<file path="src/rtl/nios_hs_pkg.sv">
// Shared types and bit offsets for the Nios GPI/GPO handshake controller.
// Latency: n/a (types and constants only).
// Backpressure: n/a.
package nios_hs_pkg;

  typedef enum logic {
    OP_PROC = 1'b0,
    OP_PING = 1'b1
  } op_e;

  typedef enum logic [1:0] {
    ST_OK       = 2'd0,
    ST_NIOS_ERR = 2'd1,
    ST_TIMEOUT  = 2'd2,
    ST_BAD_CH   = 2'd3
  } status_e;

  typedef enum logic [2:0] {
    S_IDLE,
    S_PREQ,
    S_PWAIT,
    S_PCLR,
    S_GREQ,
    S_GCLR,
    S_RESP
  } state_e;

  // GPI (controller -> Nios) bit offsets inside one channel nibble
  localparam int GPI_PROC_REQ  = 0;
  localparam int GPI_CLR_STATE = 1;
  localparam int GPI_PING_REQ  = 2;
  localparam int GPI_CLR_PING  = 3;

  // GPO (Nios -> controller) bit offsets inside one channel nibble
  localparam int GPO_BUSY     = 0;
  localparam int GPO_DONE     = 1;
  localparam int GPO_ERR      = 2;
  localparam int GPO_PING_RSP = 3;

  // One-hot nibbles for the single GPI bit asserted in each request phase
  localparam logic [3:0] NIB_PROC_REQ  = 4'b0001;
  localparam logic [3:0] NIB_CLR_STATE = 4'b0010;
  localparam logic [3:0] NIB_PING_REQ  = 4'b0100;
  localparam logic [3:0] NIB_CLR_PING  = 4'b1000;

endpackage

</file>
<file path="src/rtl/nios_gpo_sync.sv">
// Register chain that brings the Nios GPO bits into the controller clock domain.
// Latency: STAGES cycles (combinational pass-through when STAGES = 0).
// Backpressure: none; samples every cycle.
module nios_gpo_sync #(
  parameter int WIDTH  = 8,
  parameter int STAGES = 2
) (
  input  logic             sys_clk_main_fpga,
  input  logic             sys_reset,
  input  logic [WIDTH-1:0] d,
  output logic [WIDTH-1:0] q
);

  if (STAGES == 0) begin : g_bypass
    logic unused_clk_rst;
    assign unused_clk_rst = &{1'b0, sys_clk_main_fpga, sys_reset};
    assign q = d;
  end else begin : g_chain
    logic [WIDTH-1:0] stg [STAGES];

    // Shift the GPO vector down the chain; reset flushes every stage
    always_ff @(posedge sys_clk_main_fpga) begin
      if (sys_reset) begin
        for (int i = 0; i < STAGES; i++) stg[i] <= '0;
      end else begin
        stg[0] <= d;
        for (int i = 1; i < STAGES; i++) stg[i] <= stg[i-1];
      end
    end

    assign q = stg[STAGES-1];
  end

endmodule

</file>
<file path="src/rtl/nios_hs_ctrl.sv">
// Host command -> Nios GPI/GPO four-phase handshake controller, one transaction in flight.
// Latency: request bit one cycle after accept; every GPO-driven decision lags by SYNC_STAGES+1.
// Backpressure: cmd_ready only in idle; response held in RESP until rsp_ready.
module nios_hs_ctrl
  import nios_hs_pkg::*;
#(
  parameter int NUM_CH         = 2,
  parameter int TIMEOUT_CYCLES = 1024,
  parameter int SYNC_STAGES    = 2,
  localparam int CH_W          = (NUM_CH > 1) ? $clog2(NUM_CH) : 1
) (
  input  logic                  sys_clk_main_fpga,
  input  logic                  sys_reset,
  input  logic                  cmd_valid,
  output logic                  cmd_ready,
  input  logic                  cmd_op,
  input  logic [CH_W-1:0]       cmd_ch,
  output logic                  rsp_valid,
  input  logic                  rsp_ready,
  output logic [1:0]            rsp_status,
  output logic [CH_W-1:0]       rsp_ch,
  output logic [4*NUM_CH-1:0]   u_gpi,
  input  logic [4*NUM_CH-1:0]   u_gpo
);

  localparam int TO_W = $clog2(TIMEOUT_CYCLES);

  state_e              state;
  logic [TO_W-1:0]     cnt;
  logic [CH_W-1:0]     ch_q;
  logic                err_q;
  logic [4*NUM_CH-1:0] gpo_s;
  logic [3:0]          ch_gpo;
  logic                waiting;
  logic                advance;
  logic                to_hit;

  // Place a 4-bit GPI nibble at the given channel, zeros elsewhere
  function automatic logic [4*NUM_CH-1:0] place(input logic [3:0] nib, input logic [CH_W-1:0] ch);
    place = '0;
    for (int c = 0; c < NUM_CH; c++) begin
      if (ch == CH_W'(c)) place[4*c +: 4] = nib;
    end
  endfunction

  nios_gpo_sync #(
    .WIDTH  (4*NUM_CH),
    .STAGES (SYNC_STAGES)
  ) u_gpo_sync (
    .sys_clk_main_fpga (sys_clk_main_fpga),
    .sys_reset         (sys_reset),
    .d                 (u_gpo),
    .q                 (gpo_s)
  );

  // Select the synced GPO nibble of the channel currently being served
  always_comb begin
    ch_gpo = '0;
    for (int c = 0; c < NUM_CH; c++) begin
      if (ch_q == CH_W'(c)) ch_gpo = gpo_s[4*c +: 4];
    end
  end

  // Exit condition of each wait phase; error wins in PWAIT via err_q capture
  always_comb begin
    advance = 1'b0;
    waiting = 1'b1;
    case (state)
      S_PREQ:  advance = ch_gpo[GPO_BUSY] | ch_gpo[GPO_DONE] | ch_gpo[GPO_ERR];
      S_PWAIT: advance = ch_gpo[GPO_DONE] | ch_gpo[GPO_ERR];
      S_PCLR:  advance = ~ch_gpo[GPO_DONE] & ~ch_gpo[GPO_ERR];
      S_GREQ:  advance = ch_gpo[GPO_PING_RSP];
      S_GCLR:  advance = ~ch_gpo[GPO_PING_RSP];
      default: waiting = 1'b0;
    endcase
  end

  assign to_hit = (cnt == TO_W'(TIMEOUT_CYCLES - 1));

  // Handshake FSM; counter restarts on every state change, outputs all registered
  always_ff @(posedge sys_clk_main_fpga) begin
    if (sys_reset) begin
      state      <= S_IDLE;
      u_gpi      <= '0;
      cmd_ready  <= 1'b0;
      rsp_valid  <= 1'b0;
      rsp_status <= ST_OK;
      rsp_ch     <= '0;
      cnt        <= '0;
      ch_q       <= '0;
      err_q      <= 1'b0;
    end else begin
      cnt <= '0;
      if (waiting && !advance) begin
        if (to_hit) begin
          u_gpi      <= '0;
          state      <= S_RESP;
          rsp_valid  <= 1'b1;
          rsp_status <= ST_TIMEOUT;
          rsp_ch     <= ch_q;
        end else begin
          cnt <= cnt + TO_W'(1);
        end
      end else begin
        case (state)
          S_IDLE: begin
            cmd_ready <= 1'b1;
            if (cmd_valid && cmd_ready) begin
              cmd_ready <= 1'b0;
              ch_q      <= cmd_ch;
              err_q     <= 1'b0;
              if (int'(cmd_ch) >= NUM_CH) begin
                state      <= S_RESP;
                rsp_valid  <= 1'b1;
                rsp_status <= ST_BAD_CH;
                rsp_ch     <= cmd_ch;
              end else if (cmd_op == OP_PING) begin
                state <= S_GREQ;
                u_gpi <= place(NIB_PING_REQ, cmd_ch);
              end else begin
                state <= S_PREQ;
                u_gpi <= place(NIB_PROC_REQ, cmd_ch);
              end
            end
          end
          S_PREQ: begin
            u_gpi <= '0;
            state <= S_PWAIT;
          end
          S_PWAIT: begin
            err_q <= ch_gpo[GPO_ERR];
            u_gpi <= place(NIB_CLR_STATE, ch_q);
            state <= S_PCLR;
          end
          S_PCLR: begin
            u_gpi      <= '0;
            state      <= S_RESP;
            rsp_valid  <= 1'b1;
            rsp_status <= err_q ? ST_NIOS_ERR : ST_OK;
            rsp_ch     <= ch_q;
          end
          S_GREQ: begin
            u_gpi <= place(NIB_CLR_PING, ch_q);
            state <= S_GCLR;
          end
          S_GCLR: begin
            u_gpi      <= '0;
            state      <= S_RESP;
            rsp_valid  <= 1'b1;
            rsp_status <= ST_OK;
            rsp_ch     <= ch_q;
          end
          S_RESP: begin
            if (rsp_ready) begin
              rsp_valid <= 1'b0;
              cmd_ready <= 1'b1;
              state     <= S_IDLE;
            end
          end
          default: state <= S_IDLE;
        endcase
      end
    end
  end

endmodule

</file>
<file path="config.mk">
export PLATFORM = asap7
export DESIGN_NAME = nios_hs_ctrl
export DESIGN_NICKNAME = d
export VERILOG_FILES = /design/src/rtl/nios_hs_pkg.sv /design/src/rtl/nios_gpo_sync.sv /design/src/rtl/nios_hs_ctrl.sv
export SDC_FILE = /design/constraint.sdc
export NUM_CORES = 1
export LEC_CHECK = 0
export BUFFER_PORTS_ARGS = -buffer_cell BUFx4_ASAP7_75t_R
export CORE_ASPECT_RATIO = 0.9
export CORE_MARGIN = 2
export CORE_UTILIZATION = 35
export CORNER = BC
export DETAILED_ROUTE_END_ITERATION = 10
export GPL_TIMING_DRIVEN = 0
export HOLD_SLACK_MARGIN = 12.0
export PLACE_DENSITY = 0.6
export SYNTH_ARGS = -nofsm -noshare
export SYNTH_HDL_FRONTEND = slang
export SYNTH_HIERARCHICAL = 1
export SYNTH_MINIMUM_KEEP_SIZE = 0
export SYNTH_SLANG_ARGS = --single-unit
</file>
<file path="constraint.sdc">
# times in ps, capacitances in fF
create_clock -name sys_clk_main_fpga -period 540 [get_ports sys_clk_main_fpga]
set_clock_uncertainty 10 [all_clocks]
set_input_delay 162 -clock sys_clk_main_fpga [delete_from_list [all_inputs] [get_ports sys_clk_main_fpga]]
set_output_delay 162 -clock sys_clk_main_fpga [all_outputs]
set_load 1 [all_outputs]
</file>
==> impl_results.md, run 1 <==
* Die X at 13.7 um
* Final core utilization at 0.437
* RR Startpoint: cnt[0]
* Critical Path End: cmd_ready
* Nets at 270
* Clock latency on the worst-skew pair at about 40 ps
* Final WL at ~460 um
* Post-cts sizing count at 0
* Total nets after synthesis at between 200 and 250
* Area grow syn2layout at 18.4%
* Antenna cells at 0
* Post-DRT Antenna Nets at 0
* Share of layout cells above drive strength 1 at 0.355
* Row count at 31
* Slew @ Worst Pin at approximately 50 ps
* Clock Power Share at 0.244
* Final setup viols at 0
* Relative slew slack at 0.844
* Area leader, netlist: DFFHQNx1
* Worst Path Max Fanout at 3
* Status: completed
* Drt pass-1 iters at 3
* Filler cell count at roughly 420
* Yosys reg bits at 44
* Critical Path Sink Type: output pin
* Worst setup path start: cmd_ready
* Worst EP arrival at about 110 ps
* Worst-case reg-to-reg path depth at 7
* Peak VDD IR at ~0.0023 V
* Simple-gate share of the synthesized area at 0.313
* Adder-Cell Fraction of Synth Area at 0
* Port bufs at 26
* Mapped cell area at just under 30 um2
* Commonest non-fill, non-tap cell in the layout: DFFHQNx1
* Core area at between 80 and 90 um2
* Total CTS buffers at 5
* Max-cap check violation count at 0
* Number of global-route vias before repair at roughly 1.7k
* Reg-to-reg slack, setup at between 200 and 300 ps
* Final Hold Vio Count at 0
* HP Class: register to register
* Initial DRC Count at around 60
* CTS clk-pin slew, worst paths at 29 ps
* P_int at between 200 and 300 uW
* Max Clock Freq at about 3500 MHz
* Top cell type's share of synthesized area at 0.430
* Part of the cycle the worst path needs at 0.531
* FF-to-FF End: u_gpi[6]
* Total number of vias at 1791
* Main synth FF type: DFFHQNx1
* Number of remaining DRC errors at 0
* WS Path Type: register to output pin
* Sequential fraction of design power at 0.396
* Sw Pwr at 115 uW
* Die Area at around 180 um2
* Setup tns final at 0 ps
* Register area share after synthesis at 0.430
* Synth top area cells: DFFHQNx1 43%, AND3x1 6.7%, NOR2x1 5.3%, INVx1 4.0%, AND2x4 3.9%
* Leakage at approximately 0.023 uW
* Clock sinks at 44
* Die Height at around 13 um
* M4 wire length at 36 um
* First-pass GRT wire length at roughly 760 um
* Via/cell ratio at between 5 and 6
* M3 routed WL at roughly 200 um
* Gr ovfl total at 0
* TritonCTS clock tree: built
* Io pins at 27
* Root buffer cell: BUFx2
* Routed length per instance at around 1.4 um
* Synthesis warning total at 33
* Compound-Gate Fraction of Synth Area at 0.153
* Mapped Cells at around 220
* H-tree levels at 2
* CP required at around 370 ps
* Cts hold-fix bufs at 0
* Most frequent cells in the layout: 44 x DFFHQNx1, 27 x INVx1, 26 x BUFx4
* Clock buffer depth at 2
* Post-CTS Setup Inserts at 0
* Placer Congestion at about 0.56
* Syn Area/Cell at ~0.13 um2
* Asr flop ratio synth at 0
* Largest family of logic cells by synthesized area: simple AND/OR/NAND/NOR gates
* Dpl hpwl at 358 um
* Switching Fraction at 0.315
* M2 WL at 214 um
* Initial core utilization at 0.369
* RSZ-0062 raised after global routing: no
* Slew Limit Fails at 0
* Largest net degree at the start of global routing at 14
* Comb power frac at 0.359
* All-layer global routing usage at 0.0323
* XOR/XNOR Fraction of Synth Area at 0.0108
* Tmin final at 287 ps
* P per Cell Area at around 10000 nW/um2
* CP Launch Type: register
* Yosys cell types at 36
[area by class of cell]
type,instances,area (um2),share of cell area
Sequential cell,44,12.8,0.363
Inverter,28,1.33,0.0376
Multi-Input combinational cell,135,14.2,0.403
Timing Repair Buffer,26,2.65,0.0751
Clock buffer,7,1.04,0.0293
Tap cell,62,1.81,0.0512
Buffer,16,1.44,0.0409
[layer usage]
metal  share of wire  global-route usage  vias up
M5             0.013             0.00646        0
M3              0.44              0.0559       62
M1                 -                   -      797
M6                 0                   0        0
M7                 0                   0        -
M4             0.079              0.0172       12
M2              0.47              0.0783      920
[power groups by stage]
stage               sequential (uW)  clock, uW  combinational (uW)
floorplan                       150          0                 110
global placement                150          0                 132
detailed placement              150          0                 132
CTS                             145       91.4                 132
global route                    146       94.2                 138
finish                          145       89.6                 132
[worst min-delay path by stage]
stage / cells after the start / startpoint / slack [ps] / end
finish: 1 / u_gpo_sync/g_chain.stg[0][5] / 22 / u_gpo_sync/g_chain.stg[0][13]
global route: 1 / u_gpo_sync/g_chain.stg[0][5] / 23 / u_gpo_sync/g_chain.stg[0][13]
CTS: 1 / u_gpo_sync/g_chain.stg[0][5] / 21 / u_gpo_sync/g_chain.stg[0][13]
detailed placement: 1 / u_gpo_sync/g_chain.stg[0][1] / 23 / u_gpo_sync/g_chain.stg[0][9]
global placement: 1 / u_gpo_sync/g_chain.stg[0][1] / 23 / u_gpo_sync/g_chain.stg[0][9]
floorplan: 1 / u_gpo_sync/g_chain.stg[0][2] / 23 / u_gpo_sync/g_chain.stg[0][10]
[state kept, by name, summed over array words and instances, names as in the netlist]
signal / flops
cmd_ready: 1
rsp_valid: 1
rsp_status: 2
u_gpi: 8
cnt: 10
err_q: 1
state: 3
u_gpo_sync/g_chain.stg: 16
rsp_ch: 1
ch_q: 1
[cell usage after synthesis (2+ instances only)]
master    instances
AO211x2           2
OR2x2             3
OR3x1             8
AO32x1            5
INVx1            27
OA21x2            6
NAND3x1           2
AND2x4            8
BUFx2            11
AO21x1            9
DFFHQNx1         44
NOR2x1           18
AND2x2            9
OR2x4             4
OR3x2             2
NAND2x1          11
AO21x2            2
OR4x1             2
AOI211x1          3
AND3x1           23
AND4x1            3
BUFx3             3
OAI21x1           5
[per-stage QoR]
stage	setup WS [ps]	instances	area [um2]	hold WS [ps]	total power, uW
final	253	318	35.3	21.7	367
after global routing	247	318	35.3	22.7	379
after CTS	253	318	35.3	21.2	369
after detailed placement	230	311	34.3	22.8	282
after global placement	230	311	34.3	22.7	282
after floorplan	253	223	29.8	22.6	260
[cells by family (layout without fill, tap and decap cells)]
logic type	Yosys count	in the layout
AND/OR/NAND/NOR	96	96
buffers and inverters	44	77
flip-flops	44	44
XOR/XNOR	2	2
AO/OA/AOI/OAI	37	37
[critical path, cell delays in order (launching register included)]
cell	delay [ps]
DFFHQNx1	43
INVx1	11
BUFx4	21
(Power assumes the default switching activity.)
==> run 2: changes to the inputs <==
- PLACE_DENSITY: 0.6 -> 0.62
- clock period: 540 -> 240 ps (I/O delays scaled with it)
==> impl_results.md, run 2 (same netlist as run 1, synthesis figures left out) <==
* Peak VDD IR at 0.00572 V (+150%)
* Clock latency on the worst-skew pair at 40 ps (about the same)
* Commonest non-fill, non-tap cell in the layout: DFFHQNx1
* P per Cell Area at 21200 nW/um2 (+100%)
* Initial DRC Count at 46 (-25%)
* Critical Path Sink Type: register
* Largest regs: u_gpo_sync/g_chain.stg x16, cnt x10, u_gpi x8
* Initial core utilization at 0.369 (unchanged)
* Relative slew slack at 0.849 (+0.00522)
* TritonCTS clock tree: built
* Dpl hpwl at 361 um (+0.64%)
* RSZ-0062 raised after global routing: yes
* H-tree levels at 2 (unchanged)
* Sequential fraction of design power at 0.421 (+0.025)
* Final Hold Vio Count at 0 (unchanged)
* Slew @ Worst Pin at 48.2 ps (-1.67 ps)
* Multi-input combinational cell area at 14.3 um2 (+0.82%)
* M2 WL at 223 um (+4.2%)
* Sw Pwr at 266 uW (+130%)
* M4 wire length at 30 um (-17%)
* P_int at 504 uW (+100%)
* Total CTS buffers at 5 (unchanged)
* Crit path cell chain: BUFx6f -> OR3x1 -> OA21x2 -> OR3x1 -> NAND3x1 -> AND2x2 -> AND3x4 -> BUFx6f -> AND3x1
* Placer Congestion at 0.569 (+1.2%)
* Post-DRT Antenna Nets at 0 (unchanged)
* Filler cell count at 409 (-2.4%)
* Final setup viols at 0 (unchanged)
* Port bufs at 26 (unchanged)
* Share of layout cells above drive strength 1 at 0.392 (+0.0363)
* M3 routed WL at 214 um (+7.0%)
* First-pass GRT wire length at 757 um (-0.26%)
* M3 Resource Use GR at 0.0590 (+0.00309)
* Gr ovfl total at 0 (unchanged)
* Io pins at 27 (unchanged)
* Routed length per instance at 1.45 um (+0.57%)
* Clock Power Share at 0.159 (-0.085)
* CP Launch Type: register
* CP required at 262 ps (-106 ps)
* CP peak stage delay at 42 ps (about the same)
* Slew Limit Fails at 0 (unchanged)
* CTS clk-pin slew, worst paths at 29 ps (about the same)
* Critical-path top delay cell: DFFHQNx1
* WS Path Type: register to register
* Die Area at 175 um2 (unchanged)
* Drt pass-1 iters at 3 (unchanged)
* Final WL at 478 um (+4.4%)
* GRT M2 Usage at 0.0752 (-0.00309)
* Core area at 80.9 um2 (unchanged)
* Nets at 282 (+4.4%)
* Root buffer cell: BUFx2
* All-layer global routing usage at 0.0322 (-0.000113)
* Leakage at 0.0247 uW (+7.3%)
* GRT busiest layer: M2
* Status: completed
* Row count at 31 (unchanged)
* GRT M4 Usage at 0.0156 (-0.00154)
* Via/cell ratio at 5.77 (+2.4%)
* Tmin final at approximately 240 ps
* Reg-to-reg slack, setup at 3 ps (-276 ps)
* Hold WS at 21.3 ps (-0.334 ps)
* Most frequent cells in the layout: 44 x DFFHQNx1, 26 x INVx1, 26 x BUFx4
* Number of remaining DRC errors at 0 (unchanged)
* Die X at 13.7 um (unchanged)
* Die Height at 12.8 um (unchanged)
* Number of flip-flops in the largest register at 16 (unchanged)
* HP Class: register to register
* Clock buffer depth at 2 (unchanged)
* Final core utilization at 0.448 (+0.0114)
* Switching Fraction at 0.346 (+0.0307)
* Top reg by flops: u_gpo_sync/g_chain.stg
* Setup tns final at 0 ps (unchanged)
* Max Clock Freq at between 4000 and 5000 MHz
* Area grow syn2layout at 21.5%
* Antenna cells at 0 (unchanged)
* Worst Path Max Fanout at 7 (+4)
* Comb power frac at 0.419 (+0.060)
* Number of global-route vias before repair at 1713 (+0.94%)
* Max-cap check violation count at 0 (unchanged)
* Part of the cycle the worst path needs at 0.987
* Largest net degree at the start of global routing at 14 (unchanged)
* Worst EP arrival at 259 ps (+144 ps)
* Total number of vias at 1903 (+6.3%)
* Clock sinks at 44 (unchanged)
* Reg area at 12.8 um2 (unchanged)
[run 2: final timing paths]
path                                 from                             to  depth (start not counted)
max                                  ch_q                         cnt[6]                          9
min          u_gpo_sync/g_chain.stg[0][5]  u_gpo_sync/g_chain.stg[0][13]                          1
max reg2reg                          ch_q                         cnt[6]                          9
min reg2reg  u_gpo_sync/g_chain.stg[0][5]  u_gpo_sync/g_chain.stg[0][13]                          1
[run 2: power groups by stage]
| stage | Clock, uW | Sequential, uW | Combinational (uW) |
|---|---|---|---|
| floorplan | 0 | 337 | 247 |
| global placement | 0 | 338 | 296 |
| detailed placement | 0 | 338 | 297 |
| CTS | 127 | 324 | 306 |
| global route | 133 | 326 | 336 |
| finish | 123 | 324 | 323 |
[run 2: cell type report]
type	instances	area share
clock inverter	2	0.00402
multi-input combinational	135	0.396
tap	62	0.0499
timing repair buffer	39	0.108
clock buffer	5	0.0101
sequential	44	0.354
buffer	15	0.0410
inverter	28	0.0374
[run 2: metrics by stage]
stage	total power (uW)	worst slack, ps	cells	instance area, um2
5_1_grt	796	-0.331	330	36.2
3_5_place_dp	635	-21.0	311	34.3
3_3_place_gp	634	-19.8	311	34.3
6_report	770	3.07	330	36.2
2_1_floorplan	584	-9.30	223	29.8
4_1_cts	756	1.79	325	35.5
[run 2: per-layer routing]
layer | part of all wire | vias up
M1 | - | 821
M2 | 0.47 | 1003
M3 | 0.45 | 61
M4 | 0.063 | 18
M5 | 0.019 | 0
M6 | 0 | 0
M7 | 0 | -
[run 2: worst max-delay path, delay by kind of cell (launching register included)]
kind	cells	cell delay, ps
compound gates	1	15
buf+inv	2	31
flops	1	42
simple gates	6	126
[run 2: what timing repair did]
action / in CTS / in global routing
endpoints found under the setup margin: 22 / 16
cloned: 0 / 1
gates resized for setup: 2 / 6
setup buffers: 7 / 5
pin swaps: 1 / 6
hold buffers: 0 / 0
endpoints found under the hold margin: 0 / 0
==> run 3: changes to the inputs <==
- ABC_AREA: not set -> 1
- PLACE_DENSITY: 0.62 -> 0.65
==> impl_results.md, run 3 <==
* Slew Limit Fails at 0 (unchanged)
* Top reg by flops: u_gpo_sync/g_chain.stg
* Drt pass-1 iters at 2 (-1)
* Synth top area cells: DFFHQNx1 36%, NAND2x1 8.7%, NOR2x1 7.9%, INVx1 7.4%, NOR2x2 6.6%
* P per Cell Area at 23700 nW/um2 (+11%)
* Critical Path Sink Type: register
* GRT M4 Usage at 0.0156 (-0.0000360)
* Final WS setup at 6.24 ps (+3.16 ps)
* FF-to-FF End: rsp_valid
* Io pins at 27 (unchanged)
* H-tree levels at 2 (unchanged)
* Die Area at 197 um2 (+13%)
* M2 WL at 234 um (+4.9%)
* Register area share after synthesis at 0.363 (-0.0671)
* Via/cell ratio at 5.33 (-7.5%)
* Dpl hpwl at 450 um (+25%)
* Post-DRT Antenna Nets at 0 (unchanged)
* Clock buffer depth at 2 (unchanged)
* Top-count cell post-synth: INVx1
* Final setup viols at 0 (unchanged)
* Yosys cell types at 28 (-22%)
* Mapped Cells at 292 (+31%)
* GRT busiest layer: M2
* RSZ-0062 raised after global routing: yes
* Number of global-route vias before repair at 2083 (+22%)
* TritonCTS clock tree: built
* Total number of vias at 2154 (+13%)
* HP Class: register to register
* Core area at 96.7 um2 (+19%)
* Antenna cells at 0 (unchanged)
* Post-DP Area at 39.9 um2 (+16%)
* Tmin final at 234 ps (-3.16 ps)
* Delay-heaviest family, CP: simple AND/OR/NAND/NOR gates
* Reg-to-reg slack, setup at 6 ps (+3 ps)
* Worst hold endpoint: u_gpo_sync/g_chain.stg[0][10]
* Top cell type's share of synthesized area at 0.363 (-0.0671)
* Die Height at 13.5 um (+6.1%)
* Number of flip-flops in the largest register at 16 (unchanged)
* Initial DRC Count at 51 (+11%)
* Final Hold Vio Count at 0 (unchanged)
* Root buffer cell: BUFx2
* Synthesis warning total at 33 (unchanged)
* Post-route cell area at 42.1 um2 (+16%)
* Slew @ Worst Pin at 51.6 ps (+3.37 ps)
* Routed length per instance at 1.40 um (-3.4%)
* M3 routed WL at 266 um (+24%)
* Worst Path Max Fanout at 6 (-1)
* Largest regs: u_gpo_sync/g_chain.stg x16, cnt x10, u_gpi x8
* Commonest non-fill, non-tap cell in the layout: INVx1
* Most frequent cells in the layout: 60 x INVx1, 43 x DFFHQNx1, 34 x NAND2x1
* Syn Area/Cell at 0.121 um2 (-9.5%)
* HP Start: u_gpo_sync/g_chain.stg[0][2]
* Pre-CTS setup slack at 0.0269 ps (+21.0 ps)
* Port bufs at 25 (-3.8%)
* Row count at 34 (+9.7%)
* Part of the cycle the worst path needs at 0.974 (-0.0132)
* Nets at 349 (+24%)
* Clock sinks at 44 (unchanged)
* Placer Congestion at 0.560 (-1.7%)
* M3 Resource Use GR at 0.0708 (+0.0118)
* Status: completed
* Peak VDD IR at 0.00493 V (-14%)
* CP Launch Type: register
* WS Path Type: register to register
* Worst EP arrival at 254 ps (-5 ps)
* Setup tns final at 0 ps (unchanged)
* Levels on crit path at 11 (+2)
* Mapped cell area at 35.3 um2 (+18%)
* Hold Crit Depth at 1 (unchanged)
* M4 wire length at 44 um (+47%)
* Crit-path most repeated cell: NAND2x1
* Total nets after synthesis at 306 (+29%)
* Max Clock Freq at 4280 MHz (+1.4%)
* CP peak stage delay at 57 ps (+16 ps)
* Gr ovfl total at 0 (unchanged)
* Worst-case reg-to-reg path depth at 11 (+2)
* Main synth FF type: DFFHQNx1
* Largest net degree at the start of global routing at 15 (+1)
* Relative slew slack at 0.839 (-0.0105)
* First-pass GRT wire length at 937 um (+24%)
* Placed cell count at 385 (+24%)
* Number of remaining DRC errors at 0 (unchanged)
* Initial core utilization at 0.366 (-0.00311)
* GRT M2 Usage at 0.0797 (+0.00449)
* WP buf/inv at 2 (unchanged)
* Finished Layout Cells at 404 (+22%)
* Area leader, netlist: DFFHQNx1
* Crit path cell chain: BUFx4 -> NAND2x1 -> NAND2x1 -> NOR2x1 -> OAI21x1 -> NAND2x1 -> NOR2x2 -> NAND2x2 -> NAND2x2 -> BUFx3 -> AOI21x1
* Top cells by count, synth: 60 x INVx1, 44 x DFFHQNx1, 35 x NAND2x1
* Share of layout cells above drive strength 1 at 0.321 (-0.0704)
* RR Startpoint: ch_q
* Die X at 14.6 um (+6.3%)
* Yosys reg bits at 44 (unchanged)
* CP required at 260 ps (-2 ps)
* Total CTS buffers at 5 (unchanged)
* CTS clk-pin slew, worst paths at 30 ps (about the same)
* Leakage at 0.0270 uW (+9.2%)
* Final core utilization at 0.436 (-0.0124)
* Area grow syn2layout at 19.1%
* Max-cap check violation count at 0 (unchanged)
* All-layer global routing usage at 0.0363 (+0.00414)
* Asr flop ratio synth at 0 (unchanged)
* Clock latency on the worst-skew pair at 41 ps (about the same)
* Final WL at 565 um (+18%)
* Critical-path top delay cell: DFFHQNx2
-- run 3: logic make-up after synthesis --
| kind of cell | synth area share |
|---|---|
| flops | 0.363 |
| xor+xnor | 0.00454 |
| buf+inv | 0.140 |
| simple gates | 0.361 |
| compound gates | 0.131 |
-- run 3: timing repair --
| action | CTS | global route |
|---|---|---|
| resized for setup | 1 | 4 |
| setup buffers | 0 | 9 |
| pin swaps | 0 | 6 |
| setup endpoints to repair | 1 | 19 |
| hold endpoints to repair | 0 | 0 |
| hold buffers | 0 | 0 |
| cloned | 0 | 2 |
-- run 3: worst max-delay path by stage --
| stage | slack (ps) | start | to |
|---|---|---|---|
| finish | 6 | ch_q | rsp_valid |
| global route | -2 | ch_q | u_gpi[7] |
| CTS | 2 | ch_q | rsp_ch |
| detailed placement | 0.03 | ch_q | cnt[4] |
| global placement | 1 | ch_q | cnt[5] |
| floorplan | 15 | ch_q | rsp_ch |
-- run 3: area by class of cell --
| type | count | area, um2 |
|---|---|---|
| plain buffers | 17 | 1.92 |
| clock inverters | 1 | 0.0729 |
| well taps | 68 | 1.98 |
| flip-flops and latches | 44 | 12.8 |
| repair buffers | 36 | 3.53 |
| fillers | 497 | 54.6 |
| inverters | 66 | 3.05 |
| multi-input cells | 165 | 17.7 |
| clock buffers | 7 | 1.04 |
-- run 3: routing by layer --
layer,part of all wire,up-vias
M4,0.078,24
M6,0,0
M2,0.41,1101
M7,0,-
M1,-,951
M5,0.034,0
M3,0.47,78
-- run 3: metrics by stage --
stage	power [uW]	hold slack, ps
floorplan	681	25.1
finish	997	27.4
global route	1030	26.0
CTS	951	26.9
detailed placement	746	26.4
global placement	746	26.0
-- run 3: power by group --
group          switching, uW  internal [uW]
Clock                   96.1            115
Combinational            241            194
Sequential              23.1            328
Total                    360            637
